File: src/rtl/load_store_unit.sv
// Byte-addressed load/store front end for a word-addressed DEPTH x 32 data memory.
// Turns LB/LH/LW/LBU/LHU/SB/SH/SW requests into word accesses. It checks alignment
// and range, sign- or zero-extends loads, and does read-modify-write for sub-word stores.
// The memory registers its read data on posedge and writes on negedge.
//
// Ports:
//   clk, rst            clock, asynchronous active-low reset
//   req / ready         request valid / unit idle (ready is decoded from state)
//   is_store, op        access kind, funct3 encoding (000 B, 001 H, 010 W, 100 BU, 101 HU)
//   addr, wdata         byte address, store data
//   done, err, rdata    registered completion pulse, error flag, load result
//   mem_write, m_addr,  memory write enable, word index, write data
//   m_w_data, m_r_data  registered read data returned by the memory
module load_store_unit #(
    parameter int unsigned DEPTH = 128,
    parameter int unsigned IDX_W = 7
) (
    input  logic        clk,
    input  logic        rst,
    input  logic        req,
    output logic        ready,
    input  logic        is_store,
    input  logic [2:0]  op,
    input  logic [31:0] addr,
    input  logic [31:0] wdata,
    output logic        done,
    output logic        err,
    output logic [31:0] rdata,
    output logic        mem_write,
    output logic [31:0] m_addr,
    output logic [31:0] m_w_data,
    input  logic [31:0] m_r_data
);

    localparam int unsigned ADDR_LIMIT = 4 * DEPTH;

    localparam logic [2:0] OP_B  = 3'b000;
    localparam logic [2:0] OP_H  = 3'b001;
    localparam logic [2:0] OP_W  = 3'b010;
    localparam logic [2:0] OP_BU = 3'b100;
    localparam logic [2:0] OP_HU = 3'b101;

    typedef enum logic [2:0] {
        IDLE = 3'd0,
        RD   = 3'd1,
        DATA = 3'd2,
        WR   = 3'd3,
        DONE = 3'd4
    } state_t;

    state_t      state, state_nx;
    logic [2:0]  op_q, op_nx;
    logic        is_store_q, is_store_nx;
    logic [1:0]  lane_q, lane_nx;
    logic [15:0] wdata_q, wdata_nx;
    logic        done_nx, err_nx, mem_write_nx;
    logic [31:0] rdata_nx, m_addr_nx, m_w_data_nx;

    logic misaligned_c, range_c, illegal_c, acc_err_c;

    // Pick the addressed lane out of a memory word and extend it to 32 bits.
    function automatic logic [31:0] load_extract(input logic [31:0] w, input logic [2:0] o,
                                                 input logic [1:0] lane);
        logic [7:0]  b;
        logic [15:0] h;
        b = w[{lane, 3'b000} +: 8];
        h = w[{lane[1], 4'b0000} +: 16];
        case (o)
            OP_B:    return {{24{b[7]}}, b};
            OP_H:    return {{16{h[15]}}, h};
            OP_W:    return w;
            OP_BU:   return {24'd0, b};
            OP_HU:   return {16'd0, h};
            default: return 32'd0;
        endcase
    endfunction

    // Replace only the addressed byte/halfword lane of the old word.
    function automatic logic [31:0] store_merge(input logic [31:0] w, input logic [2:0] o,
                                                input logic [1:0] lane, input logic [15:0] d);
        logic [31:0] m;
        m = w;
        if (o == OP_H) m[{lane[1], 4'b0000} +: 16] = d;
        else           m[{lane, 3'b000} +: 8]      = d[7:0];
        return m;
    endfunction

    assign ready = (state == IDLE);

    // Request screening, evaluated against the live inputs on the accept edge.
    always_comb begin
        misaligned_c = ((op == OP_H || op == OP_HU) && addr[0]) ||
                       (op == OP_W && addr[1:0] != 2'b00);
        range_c      = (addr >= 32'(ADDR_LIMIT));
        if (is_store) illegal_c = !(op == OP_B || op == OP_H || op == OP_W);
        else          illegal_c = (op == 3'b011) || (op[2:1] == 2'b11);
        acc_err_c    = misaligned_c || range_c || illegal_c;
    end

    // Next-state and next-output logic.
    always_comb begin
        state_nx     = state;
        op_nx        = op_q;
        is_store_nx  = is_store_q;
        lane_nx      = lane_q;
        wdata_nx     = wdata_q;
        err_nx       = err;
        rdata_nx     = rdata;
        m_addr_nx    = m_addr;
        m_w_data_nx  = m_w_data;

        case (state)
            IDLE: begin
                if (req) begin
                    op_nx       = op;
                    is_store_nx = is_store;
                    lane_nx     = addr[1:0];
                    wdata_nx    = wdata[15:0];
                    err_nx      = acc_err_c;
                    rdata_nx    = 32'd0;
                    if (acc_err_c) begin
                        state_nx = DONE;
                    end else begin
                        m_addr_nx = 32'(addr[IDX_W+1:2]);
                        if (is_store && op == OP_W) begin
                            m_w_data_nx = wdata;
                            state_nx    = WR;
                        end else begin
                            state_nx = RD;
                        end
                    end
                end
            end
            RD:   state_nx = DATA;
            DATA: begin
                if (is_store_q) begin
                    m_w_data_nx = store_merge(m_r_data, op_q, lane_q, wdata_q);
                    state_nx    = WR;
                end else begin
                    rdata_nx = load_extract(m_r_data, op_q, lane_q);
                    state_nx = DONE;
                end
            end
            WR:      state_nx = DONE;
            DONE:    state_nx = IDLE;
            default: state_nx = IDLE;
        endcase

        done_nx      = (state_nx == DONE);
        mem_write_nx = (state_nx == WR);
    end

    // State and registered outputs.
    always_ff @(posedge clk or negedge rst) begin
        if (!rst) begin
            state      <= IDLE;
            op_q       <= 3'd0;
            is_store_q <= 1'b0;
            lane_q     <= 2'd0;
            wdata_q    <= 16'd0;
            done       <= 1'b0;
            err        <= 1'b0;
            rdata      <= 32'd0;
            mem_write  <= 1'b0;
            m_addr     <= 32'd0;
            m_w_data   <= 32'd0;
        end else begin
            state      <= state_nx;
            op_q       <= op_nx;
            is_store_q <= is_store_nx;
            lane_q     <= lane_nx;
            wdata_q    <= wdata_nx;
            done       <= done_nx;
            err        <= err_nx;
            rdata      <= rdata_nx;
            mem_write  <= mem_write_nx;
            m_addr     <= m_addr_nx;
            m_w_data   <= m_w_data_nx;
        end
    end

endmodule

File: config.mk
export PLATFORM = asap7
export DESIGN_NAME = load_store_unit
export DESIGN_NICKNAME = d
export VERILOG_FILES = /design/src/rtl/load_store_unit.sv
export SDC_FILE = /design/constraint.sdc
export NUM_CORES = 1
export LEC_CHECK = 0
export BUFFER_PORTS_ARGS = -buffer_cell BUFx2_ASAP7_75t_R
export CORE_UTILIZATION = 35
export CORNER = BC
export CTS_CLUSTER_DIAMETER = 15
export CTS_CLUSTER_SIZE = 16
export DETAILED_ROUTE_END_ITERATION = 6
export GPL_TIMING_DRIVEN = 0
export MAX_ROUTING_LAYER = M5
export PLACE_DENSITY = 0.59
export SETUP_SLACK_MARGIN = 15.0
export SLEW_MARGIN = 20
export SYNTH_ARGS = -nofsm -noshare
export SYNTH_HDL_FRONTEND = slang
export SYNTH_SLANG_ARGS = --single-unit
File: constraint.sdc
# times in ps, capacitances in fF
create_clock -name clk -period 647 [get_ports clk]
set_clock_uncertainty 5 [all_clocks]
set_input_delay 129.4 -clock clk [delete_from_list [all_inputs] [get_ports clk]]
set_output_delay 129.4 -clock clk [all_outputs]
set_load 2 [all_outputs]
==> implementation parameters, run 1 <==
Parameter                              Value

Timing
  Setup repair after global routing missed its margin ... no
  Final worst-path cycle share ... 0.471
  Setup violation total in the final timing report ... 0
  Number of max-slew violations in the final report ... 0
  Setup_tns ... 0 ps
  Slew margin rel. ... 0.747
  Achievable Freq ... 3.28 GHz
  Pin slew with the least headroom to its limit ... 81.1 ps
  Final Hold Viols ... 0
  Time the worst path needs with I/O delays and setup ... 305 ps

Routing
  Antenna-violating nets left ... 0
  Total wirelength of the detailed-routed design ... 2.78 mm
  Via total after detailed routing ... 7,913
  Post-DR vias/cell ... 7.19
  DRC Markers ... 0
  TritonRoute pass-1 iters ... 7
  Average wire per standard cell ... 2.52 µm
  First DRT Iteration DRCs ... 338

Logic synthesis
  Number of distinct standard cells referenced by the synthesized netlist ... 35
  Number of warnings issued by yosys ... 1
  Cells after Synth ... 667
  Number of storage elements in the synthesis netlist ... 98
  Post-synthesis cell area ... 91.4 µm²
  Fraction of the yosys area taken by sequential cells ... 0.407
  Average footprint of a synthesized cell ... 0.137 µm²

Cells and area
  Register area ... 37.1 µm²
  Synth-to-Final Area Change ... 26.3%
  Most common cell after layout, fill and taps aside ... BUFx2
  Filler cells ... 1,448
  Most frequent cells in the layout ... 247 x BUFx2, 120 x AO21x1, 98 x DFFASRHQNx1, 98 x TIEHIx1, 83 x INVx1
  Total area of multi-input combinational cells ... 43.8 µm²
  Final Instance Count excl. Fillers ... 1,100
  Nets ... 1,080
  Fraction of final layout cells sized beyond drive strength 1 ... 0.362
  Ant diodes ... 0

Critical path
  Stage delay of the slowest cell on the critical path ... 59 ps
  CP max stage cell ... DFFASRHQNx1
  Data required time at the worst endpoint ... 513 ps
  Highest net fanout along the worst path ... 10
  Cells along the critical path ... AND3x1 -> BUFx6f -> BUFx2
  CP Launch Type ... flip-flop
  Worst path arrival time ... 170 ps
  Start-to-end type of the worst setup path ... flip-flop to primary output
  Sort of element at the end of the critical path ... primary output

Run
  Maxcap violations ... 0

Die
  Horiz. Die Dim ... 18.2 µm
  Die area ... 330 µm²
  Die height ... 18.2 µm
  Placeable core region ... 256 µm²
  Placement row count ... 59
  Initial cell density of the core ... 0.356
  Count of boundary I/O pins ... 203

Place
  Placed cell count ... 1,084
  DP HPWL ... 2.21 mm
  IO Port Bufs ... 176
  Weighted congestion reported at the end of routability-driven placement ... 0.667

Run status
  Run status ... completed

Clock tree
  Count of hold buffers inserted by post-cts repair ... 0
  Post CTS Setup Buffer Count ... 0
  Clock buffer count from CTS ... 9
  Clock Tree Buf Depth ... 2
  Clk Tree Root Cell ... BUFx4
  Number of instances resized during post-cts repair ... 0
  Total number of clock tree sinks ... 98
  Depth of the CTS H-tree ... 3
  TritonCTS clock tree ... done
  Worst-path clk slew ... 24 ps
  Clock insertion delay at the later pin of the skew report ... 50 ps

Pwr
  Peak VDD IR ... 0.00130 V
  PwrDens ... 3940 nW/µm²
  Leakage power total ... 62.5 nW

Min path
  Path class of the lowest-slack min-delay path ... flip-flop to flip-flop

Global route
  First-pass GRT wire length ... 4.02 mm
  Maximum number of pins on one net before global-route repair ... 47
  Vias in the first global route ... 7,096
  GRT overflow ... 0
  Global router's overall resource usage ... 0.130
-- logic make-up after synthesis --
logic type | synth area share
compound gates | 0.346
buf+inv | 0.113
simple gates | 0.134
flops | 0.407
other cells | 0.000957
-- layer usage --
layer | track usage | up-vias | wire, µm
M6 | - | 0 | 0
M7 | - | - | 0
M2 | 0.239 | 4319 | 1070
M1 | - | 2887 | -
M3 | 0.196 | 576 | 1320
M5 | 0.0295 | 0 | 122
M4 | 0.0258 | 131 | 260
-- cell usage after synthesis (all sizes together) --
cell type	n	area share
BUF	83	0.072
NOR2	24	0.023
OR5	2	0.0026
OA211	32	0.041
DFFASRHQN	98	0.41
AND3	51	0.049
TIELO	1	0.00048
AOI211	30	0.057
OR3	19	0.018
NOR3	1	0.0018
AND4	8	0.0089
OA31	3	0.0072
INV	85	0.041
NAND2	5	0.0048
OR4	4	0.0045
AO21	129	0.12
AND2	17	0.018
OR2	2	0.0019
NAND3	1	0.0018
AO222	7	0.013
OA21	3	0.0034
AO211	2	0.0051
AOI21	3	0.0038
AOI22	7	0.011
AO221	44	0.070
AO31	1	0.0026
AO22	3	0.0043
AO32	1	0.0013
TIEHI	1	0.00048
-- final timing paths --
| kind | startpoint | cells past startpoint | slack, ps | endpoint |
|---|---|---|---|---|
| min in group asynchronous | rst | 1 | 70 | rdata[17] |
| worst min register to register | m_addr[1] | 2 | 44 | m_addr[1] |
| worst max register to register | done | 9 | 404 | m_w_data[23] |
| max in group asynchronous | rst | 2 | 511 | wdata_q[5] |
| worst min-delay path | m_addr[1] | 2 | 44 | m_addr[1] |
| worst max-delay path | done | 3 | 342 | ready |
-- final cells by class --
| type | count | share of cell area |
|---|---|---|
| Multi-Input combinational cell | 399 | 0.379 |
| Timing Repair Buffer | 178 | 0.117 |
| Clock buffer | 13 | 0.0136 |
| Buffer | 83 | 0.0570 |
| Inverter | 85 | 0.0326 |
| Sequential cell | 98 | 0.322 |
| Tie cell | 123 | 0.0466 |
| Tap cell | 118 | 0.0298 |
| Clock inverter | 3 | 0.00215 |
-- state kept, by name, summed over array words and instances, names as in the netlist, 2 cells and up --
signal and count:
op_q 3, lane_q 2, m_w_data 32, rdata 32
wdata_q 16, state 2, m_addr 7
-- worst max-delay path, delay by kind of cell, from the launching register on --
kind | cells | cell delay (ps)
and+or+nand+nor | 1 | 25
DFF | 1 | 59
buffers and inverters | 2 | 33
-- per-stage QoR --
stage | util | setup WS (ps) | area (µm²) | total power, mW | hold slack, ps
finish | 0.450 | 342 | 115 | 0.454 | 43.6
floorplan | - | 352 | 96.7 | 0.276 | 42.8
global route | 0.450 | 338 | 115 | 0.467 | 44.8
global placement | 0.441 | 319 | 113 | 0.314 | 42.7
CTS | 0.450 | 341 | 115 | 0.453 | 43.5
detailed placement | 0.443 | 318 | 114 | 0.315 | 42.8
-- report_power, final --
| group | switching (mW) | internal [mW] |
|---|---|---|
| logic | 0.0762 | 0.0597 |
| clock network | 0.0799 | 0.0625 |
| registers | 0.00891 | 0.167 |
| total | 0.165 | 0.289 |
Note: power is estimated with default switching activity, not from simulation.
==> inputs of run 2 (changes only) <==
==> constraint.sdc (replaced) <==
# times in ps, capacitances in fF
create_clock -name clk -period 310 [get_ports clk]
set_clock_uncertainty 5 [all_clocks]
set_input_delay 62 -clock clk [delete_from_list [all_inputs] [get_ports clk]]
set_output_delay 62 -clock clk [all_outputs]
set_load 2 [all_outputs]
==> run 2 against run 1 <==
Register-to-register slack got worse by 340 ps. Design area barely moved. Non-clock buffer count rose by 1. Largest power group unchanged. Via count barely moved. Critical path type is now flip-flop to flip-flop. Routed wire length fell by 0.25%. Sequential power rose by 110%. Clock-buffer cell count did not move.
==> implementation parameters, run 2 (synthesis gave the netlist of run 1 again) <==
Parameter                              Value

Clock tree
  Clk Tree Root Cell ... BUFx4 (unchanged)
  Clock buffer count from CTS ... 9 (unchanged)
  TritonCTS clock tree ... done (unchanged)
  Number of instances resized during post-cts repair ... 0 (unchanged)
  Total number of clock tree sinks ... 98 (unchanged)
  Worst-path clk slew ... 22 ps (was 24 ps)
  Post CTS Setup Buffer Count ... 0 (unchanged)
  Depth of the CTS H-tree ... 3 (unchanged)
  Count of hold buffers inserted by post-cts repair ... 0 (unchanged)
  Clock insertion delay at the later pin of the skew report ... 50 ps (about the same)
  Clock Tree Buf Depth ... 2 (unchanged)

Pwr
  Fraction of power consumed by combinational cells ... 0.300 (was 0.299)
  Internal cell power ... 0.604 mW (was 0.289 mW)
  Psw ... 0.344 mW (was 0.165 mW)
  Leakage power total ... 62.5 nW (about the same)
  Overall power consumption ... 0.948 mW (was 0.454 mW)
  Peak VDD IR ... 0.00272 V (was 0.00130 V)
  Sequential cell fraction of total power ... 0.388 (was 0.387)
  PwrDens ... 8210 nW/µm² (was 3940 nW/µm²)
  Part of the power in the clock network ... 0.313 (about the same)
  Switching power share of the total ... 0.363 (about the same)

Critical path
  Data required time at the worst endpoint ... 342 ps (was 513 ps)
  CP max stage cell ... DFFASRHQNx1 (unchanged)
  Cells along the critical path ... AND2x4 -> AND3x1 -> BUFx6f -> OA211x2 -> BUFx6f -> AOI21x1 -> INVx3 -> BUFx6f -> AO21x2 (was AND3x1 -> BUFx6f -> BUFx2)
  End point of the critical path ... m_w_data[23] (was ready)
  Worst-case reg-to-reg path depth ... 9 (unchanged)
  CP most frequent cell ... BUFx6f
  R2r setup slk ... 66 ps (was 404 ps)
  Stage delay of the slowest cell on the critical path ... 59 ps (about the same)
  Worst path arrival time ... 275 ps (was 170 ps)
  CP delay by family, top ... buffers and inverters (was flip-flops)
  FF-to-FF Start ... done (unchanged)
  Sort of element at the end of the critical path ... flip-flop (was primary output)
  Highest net fanout along the worst path ... 10 (unchanged)
  Reg-to-Reg End ... m_w_data[23] (unchanged)
  CP Launch Type ... flip-flop (unchanged)
  Start-to-end type of the worst setup path ... flip-flop to flip-flop (was flip-flop to primary output)
  Origin of the worst setup path ... done (unchanged)
  Buffers and inverters on the worst path ... 4 (was 2)
  Number of cells on the critical path ... 9 (was 3)

Timing
  Least setup slack across all paths after layout ... 66.5 ps (was 342 ps)
  Achievable Freq ... 4.11 GHz
  Setup repair after global routing missed its margin ... no (unchanged)
  Setup violation total in the final timing report ... 0 (unchanged)
  Final Hold Viols ... 0 (unchanged)
  Hold slack ... 14.3 ps (was 43.6 ps)
  Setup_tns ... 0 ps (unchanged)
  Pin slew with the least headroom to its limit ... 80.9 ps (was 81.1 ps)
  Slew margin rel. ... 0.747 (about the same)
  Time the worst path needs with I/O delays and setup ... 244 ps
  Final worst-path cycle share ... 0.786
  Number of max-slew violations in the final report ... 0 (unchanged)

Die
  Placeable core region ... 256 µm² (unchanged)
  Count of boundary I/O pins ... 203 (unchanged)
  Initial cell density of the core ... 0.356 (unchanged)
  Die height ... 18.2 µm (unchanged)
  Placement row count ... 59 (unchanged)
  Die area ... 330 µm² (unchanged)
  Horiz. Die Dim ... 18.2 µm (unchanged)

Run status
  Run status ... completed (unchanged)

Cells and area
  Register area ... 37.1 µm² (unchanged)
  Ant diodes ... 0 (unchanged)
  Registers with the most flip-flops ... m_w_data (32), rdata (32), wdata_q (16) (unchanged)
  Final Instance Count excl. Fillers ... 1,101 (was 1,100)
  Filler cells ... 1,450 (was 1,448)
  Fraction of final layout cells sized beyond drive strength 1 ... 0.362 (about the same)
  Nets ... 1,081 (was 1,080)
  Most common cell after layout, fill and taps aside ... BUFx2 (unchanged)
  Final design area excluding fillers ... 115 µm² (about the same)
  Share of the core filled with cells in the final layout ... 0.451 (was 0.450)
  Most frequent cells in the layout ... 248 x BUFx2, 120 x AO21x1, 98 x DFFASRHQNx1, 98 x TIEHIx1, 83 x INVx1 (was 247 x BUFx2, 120 x AO21x1, 98 x DFFASRHQNx1, 98 x TIEHIx1, 83 x INVx1)
  Total area of multi-input combinational cells ... 43.8 µm² (unchanged)
  Synth-to-Final Area Change ... 26.4% (was 26.3%)

Routing
  Average wire per standard cell ... 2.51 µm (was 2.52 µm)
  First DRT Iteration DRCs ... 332 (was 338)
  Total wirelength of the detailed-routed design ... 2.77 mm (was 2.78 mm)
  DRC Markers ... 0 (unchanged)
  TritonRoute pass-1 iters ... 5 (was 7)
  Antenna-violating nets left ... 0 (unchanged)
  Via total after detailed routing ... 7,908 (was 7,913)
  Post-DR vias/cell ... 7.18 (was 7.19)

Place
  Post-place instance area ... 114 µm² (unchanged)
  Weighted congestion reported at the end of routability-driven placement ... 0.667 (unchanged)
  DP HPWL ... 2.21 mm (unchanged)
  Placed cell count ... 1,084 (unchanged)
  IO Port Bufs ... 176 (unchanged)
  Placement Setup Slack ... 48.0 ps (was 318 ps)

Min path
  Path class of the lowest-slack min-delay path ... primary input to asynchronous set/reset pin (was flip-flop to flip-flop)

Global route
  Vias in the first global route ... 7,096 (unchanged)
  Global router's overall resource usage ... 0.130 (unchanged)
  First-pass GRT wire length ... 4.02 mm (unchanged)
  Maximum number of pins on one net before global-route repair ... 47 (unchanged)
  GRT overflow ... 0 (unchanged)

Run
  Maxcap violations ... 0 (unchanged)
## run 2: changes by cell type in the layout (fill, tap and decap cells not counted), sizes merged
cell  change
BUF       +1
## run 2: per-layer routing
| layer | track usage | up-vias | wire, µm |
|---|---|---|---|
| M5 | 0.0295 | 0 | 121 |
| M2 | 0.239 | 4276 | 1080 |
| M6 | - | 0 | 0 |
| M1 | - | 2889 | - |
| M3 | 0.196 | 618 | 1310 |
| M7 | - | - | 0 |
| M4 | 0.0258 | 125 | 250 |
## run 2: worst reg2reg max path, stage by stage, from the launching register on
cell and delay [ps]:
DFFASRHQNx1 59, AND2x4 24, AND3x1 22, BUFx6f 16, OA211x2 21, BUFx6f 14
AOI21x1 15, INVx3 17, BUFx6f 20, AO21x2 16
## run 2: final cells by class
type                       instances  share of cell area
tap                              118              0.0298
sequential                        98               0.322
clock buffer                      13              0.0136
timing repair buffer             179               0.117
multi-input combinational        399               0.379
clock inverter                     3             0.00215
inverter                          85              0.0326
tie                              123              0.0466
buffer                            83              0.0569
## run 2: worst min-delay path by stage
stage,startpoint,end,cells after the start
6_report,rst,rdata[17],2
5_1_grt,rst,rdata[17],2
4_1_cts,rst,rdata[17],1
3_5_place_dp,m_addr[6],m_addr[6],2
3_3_place_gp,m_addr[5],m_addr[5],2
2_1_floorplan,rst,done,0
## run 2: power groups by stage
stage,registers [mW],clock network (mW),logic (mW)
2_1_floorplan,0.375,0,0.201
3_3_place_gp,0.379,0,0.275
3_5_place_dp,0.378,0,0.279
4_1_cts,0.367,0.298,0.280
5_1_grt,0.368,0.312,0.295
6_report,0.367,0.296,0.284
==> inputs of run 3 (changes only) <==
--- a/config.mk
+++ b/config.mk
@@ -5,6 +5,7 @@
 export SDC_FILE = /design/constraint.sdc
 export NUM_CORES = 1
 export LEC_CHECK = 0
+export ABC_AREA = 1
 export BUFFER_PORTS_ARGS = -buffer_cell BUFx2_ASAP7_75t_R
 export CORE_UTILIZATION = 35
 export CORNER = BC
==> constraint.sdc (replaced) <==
# times in ps, capacitances in fF
create_clock -name clk -period 220 [get_ports clk]
set_clock_uncertainty 5 [all_clocks]
set_input_delay 44 -clock clk [delete_from_list [all_inputs] [get_ports clk]]
set_output_delay 44 -clock clk [all_outputs]
set_load 2 [all_outputs]
==> run 3 against run 2 <==
Worst setup slack got worse by 63 ps. Non-clock buffer count grew 67. Clock power grew 41%. Largest power group is now combinational logic. Via count is 20% higher. Combinational power rose to 3.5 times the previous value. Design area up 35%. Maximum frequency rose by 12%. Final cell count up 29%. Clock-buffer cell count decreased by 4.
==> implementation parameters, run 3 <==
Parameter                              Value

Run status
  Run status ... completed (unchanged)

Cells and area
  Most common cell after layout, fill and taps aside ... BUFx2 (unchanged)
  Fraction of final layout cells sized beyond drive strength 1 ... 0.350 (was 0.362)
  Most frequent cells in the layout ... 237 x BUFx2, 134 x OAI21x1, 121 x INVx1 (was 248 x BUFx2, 120 x AO21x1, 98 x DFFASRHQNx1, 98 x TIEHIx1, 83 x INVx1)
  Registers with the most flip-flops ... m_w_data (32), rdata (32), wdata_q (16) (unchanged)
  Synth-to-Final Area Change ... 31.8% (was 26.4%)
  Final design area excluding fillers ... 156 µm² (was 115 µm²)
  Nets ... 1,382 (was 1,081)
  Ant diodes ... 0 (unchanged)

Global route
  Vias in the first global route ... 8,627 (was 7,096)
  M4 capacity usage during global routing ... 0.0308 (was 0.0258)
  Global-route layer with the greatest usage ... M2 (unchanged)
  M2 GRT Util ... 0.224 (was 0.239)
  Maximum number of pins on one net before global-route repair ... 46 (was 47)
  Global router's overall resource usage ... 0.126 (was 0.130)
  GRT overflow ... 0 (unchanged)
  First-pass GRT wire length ... 4.92 mm (was 4.02 mm)
  Global Route M3 Usage ... 0.191 (was 0.196)

Critical path
  Origin of the worst setup path ... state[0] (was done)
  Worst-case reg-to-reg path depth ... 10 (was 9)
  Stage delay of the slowest cell on the critical path ... 53 ps (was 59 ps)
  Reg-to-Reg End ... m_w_data[10] (was m_w_data[23])
  Data required time at the worst endpoint ... 265 ps (was 342 ps)
  Start-to-end type of the worst setup path ... flip-flop to flip-flop (unchanged)
  R2r setup slk ... 3 ps (was 66 ps)
  Sort of element at the end of the critical path ... flip-flop (unchanged)
  Worst path arrival time ... 262 ps (was 275 ps)
  CP Launch Type ... flip-flop (unchanged)
  Highest net fanout along the worst path ... 8 (was 10)
  FF-to-FF Start ... state[0] (was done)
  Cells along the critical path ... NAND2x2 -> NOR2x2 -> BUFx6f -> NAND2x2 -> OA21x2 -> BUFx12f -> INVx11 -> BUFx12f -> AOI21x1 -> NOR2x2 (was AND2x4 -> AND3x1 -> BUFx6f -> OA211x2 -> BUFx6f -> AOI21x1 -> INVx3 -> BUFx6f -> AO21x2)
  CP max stage cell ... DFFASRHQNx1 (unchanged)

Timing
  Final Hold Viols ... 0 (unchanged)
  Setup repair after global routing missed its margin ... yes (was no)
  Achievable Freq ... 4.61 GHz (was 4.11 GHz)
  Setup violation total in the final timing report ... 0 (unchanged)
  Slew margin rel. ... 0.688 (was 0.747)
  Number of max-slew violations in the final report ... 0 (unchanged)
  Least setup slack across all paths after layout ... 3.03 ps (was 66.5 ps)
  Final worst-path cycle share ... 0.986 (was 0.786)
  Pin slew with the least headroom to its limit ... 99.9 ps (was 80.9 ps)
  Time the worst path needs with I/O delays and setup ... 217 ps (was 244 ps)

Routing
  First DRT Iteration DRCs ... 157 (was 332)
  TritonRoute pass-1 iters ... 4 (was 5)
  Via total after detailed routing ... 9,513 (was 7,908)
  Post-DR vias/cell ... 6.71 (was 7.18)
  Total wirelength of the detailed-routed design ... 3.31 mm (was 2.77 mm)
  Average wire per standard cell ... 2.33 µm (was 2.51 µm)
  Antenna-violating nets left ... 0 (unchanged)
  DRC Markers ... 0 (unchanged)

Die
  Placeable core region ... 331 µm² (was 256 µm²)
  Initial cell density of the core ... 0.357 (was 0.356)
  Count of boundary I/O pins ... 203 (unchanged)
  Die area ... 415 µm² (was 330 µm²)
  Placement row count ... 67 (was 59)
  Die height ... 20.4 µm (was 18.2 µm)
  Horiz. Die Dim ... 20.4 µm (was 18.2 µm)

Logic synthesis
  Number of warnings issued by yosys ... 1 (unchanged)
  Most frequent cells after synthesis ... 134 x OAI21x1, 121 x INVx1, 98 x DFFASRHQNx1 (was 120 x AO21x1, 98 x DFFASRHQNx1, 83 x INVx1)
  Post-synthesis cell type with the largest combined area ... DFFASRHQNx1 (unchanged)
  Post-synthesis cell area ... 118 µm² (was 91.4 µm²)
  Most frequent cell after synthesis ... OAI21x1 (was AO21x1)
  Most used DFF post-synth ... DFFASRHQNx1 (unchanged)
  Synth area leaders ... DFFASRHQNx1 31%, OAI21x1 13%, NOR2x1 5.6% (was DFFASRHQNx1 41%, AO21x1 11%, AO221x1 7.0%)
  Synth top area share ... 0.314 (was 0.407)
  Synth async-reset ratio ... 1.00 (unchanged)
  Number of distinct standard cells referenced by the synthesized netlist ... 33 (was 35)
  Fraction of the yosys area taken by sequential cells ... 0.314 (was 0.407)
  Average footprint of a synthesized cell ... 0.130 µm² (was 0.137 µm²)
  Cells after Synth ... 908 (was 667)
  Number of storage elements in the synthesis netlist ... 98 (unchanged)

Pwr
  Leakage power total ... 83.4 nW (was 62.5 nW)
  Peak VDD IR ... 0.00348 V (was 0.00272 V)
  Overall power consumption ... 2.02 mW (was 0.948 mW)
  PwrDens ... 13,000 nW/µm² (was 8210 nW/µm²)

Clock tree
  Depth of the CTS H-tree ... 3 (unchanged)
  Clock buffer count from CTS ... 9 (unchanged)
  Clk Tree Root Cell ... BUFx4 (unchanged)
  TritonCTS clock tree ... done (unchanged)
  Total number of clock tree sinks ... 98 (unchanged)
  Clock insertion delay at the later pin of the skew report ... 55 ps (was 50 ps)
  Worst-path clk slew ... 30 ps (was 22 ps)
  Clock Tree Buf Depth ... 2 (unchanged)

Place
  IO Port Bufs ... 177 (was 176)
  Weighted congestion reported at the end of routability-driven placement ... 0.656 (was 0.667)
  DP HPWL ... 2.60 mm (was 2.21 mm)
  Post-place instance area ... 141 µm² (was 114 µm²)
  Placement Setup Slack ... -11.7 ps (was 48.0 ps)

Min path
  Destination of the worst hold path ... wdata_q[7]
  Path class of the lowest-slack min-delay path ... primary input to flip-flop (was primary input to asynchronous set/reset pin)
  Min-Delay Startpoint ... wdata[7]
  Hold Path Depth ... 3

Run
  Maxcap violations ... 0 (unchanged)
## run 3: worst max-delay path by stage
stage                   end  depth (start not counted)
2_1_floorplan  m_w_data[24]                          8
3_3_place_gp   m_w_data[12]                         11
3_5_place_dp   m_w_data[12]                         11
4_1_cts               ready                          4
5_1_grt        m_w_data[11]                         10
6_report       m_w_data[10]                         10
## run 3: repair_timing
action / in CTS / in global routing
setup buffers: 20 / 12
resized for setup: 97 / 51
hold endpoints to repair: 20 / 4
pin swaps: 32 / 24
hold buffers: 12 / 4
setup endpoints to repair: 83 / 81
gates cloned: 8 / 4
## run 3: metal layers
layer | up-vias | wire length [µm]
M6 | 0 | 0
M4 | 131 | 310
M1 | 3566 | -
M2 | 5190 | 1270
M3 | 626 | 1580
M7 | - | 0
M5 | 0 | 143
## run 3: worst max-delay path, delay by kind of cell (launching register included)
| kind | cells | cell delay (ps) |
|---|---|---|
| buf+inv | 4 | 59 |
| simple gates | 4 | 47 |
| compound gates | 2 | 32 |
| flops | 1 | 53 |
## run 3: where the power goes
part	internal, mW	total (mW)	switching (mW)
Sequential	0.572	0.619	0.0467
Clock	0.132	0.417	0.285
Combinational	0.400	0.989	0.589
Total	1.10	2.02	0.921
## run 3: area by class of cell
cell class	instances	area (µm²)
buffer	91	10.5
clock buffer	9	0.919
clock inverter	7	1.63
fill	1782	175
inverter	130	6.17
multi-input combinational	587	69.6
sequential	98	37.1
tap	134	3.91
tie	123	5.38
timing repair buffer	238	20.3
timing repair inverter	1	0.117
## run 3: cells by family (layout without fill, tap and decap cells)
family | after synthesis | count (layout) | share of synthesized area
AO/OA/AOI/OAI | 291 | 291 | 0.297
flip-flops | 98 | 98 | 0.314
buffers and inverters | 221 | 476 | 0.118
other | 2 | 123 | 0.000740
AND/OR/NAND/NOR | 296 | 296 | 0.270
## run 3: through the flow
step | setup TNS, ps | std cells | util | hold slack [ps]
2_1_floorplan | 0 | 1029 | - | 22.1
3_3_place_gp | -212 | 1340 | 0.424 | 32.9
3_5_place_dp | -298 | 1342 | 0.426 | 33.2
4_1_cts | 0 | 1398 | 0.459 | 0.297
5_1_grt | -80.5 | 1418 | 0.470 | 0.287
6_report | 0 | 1418 | 0.470 | 4.13
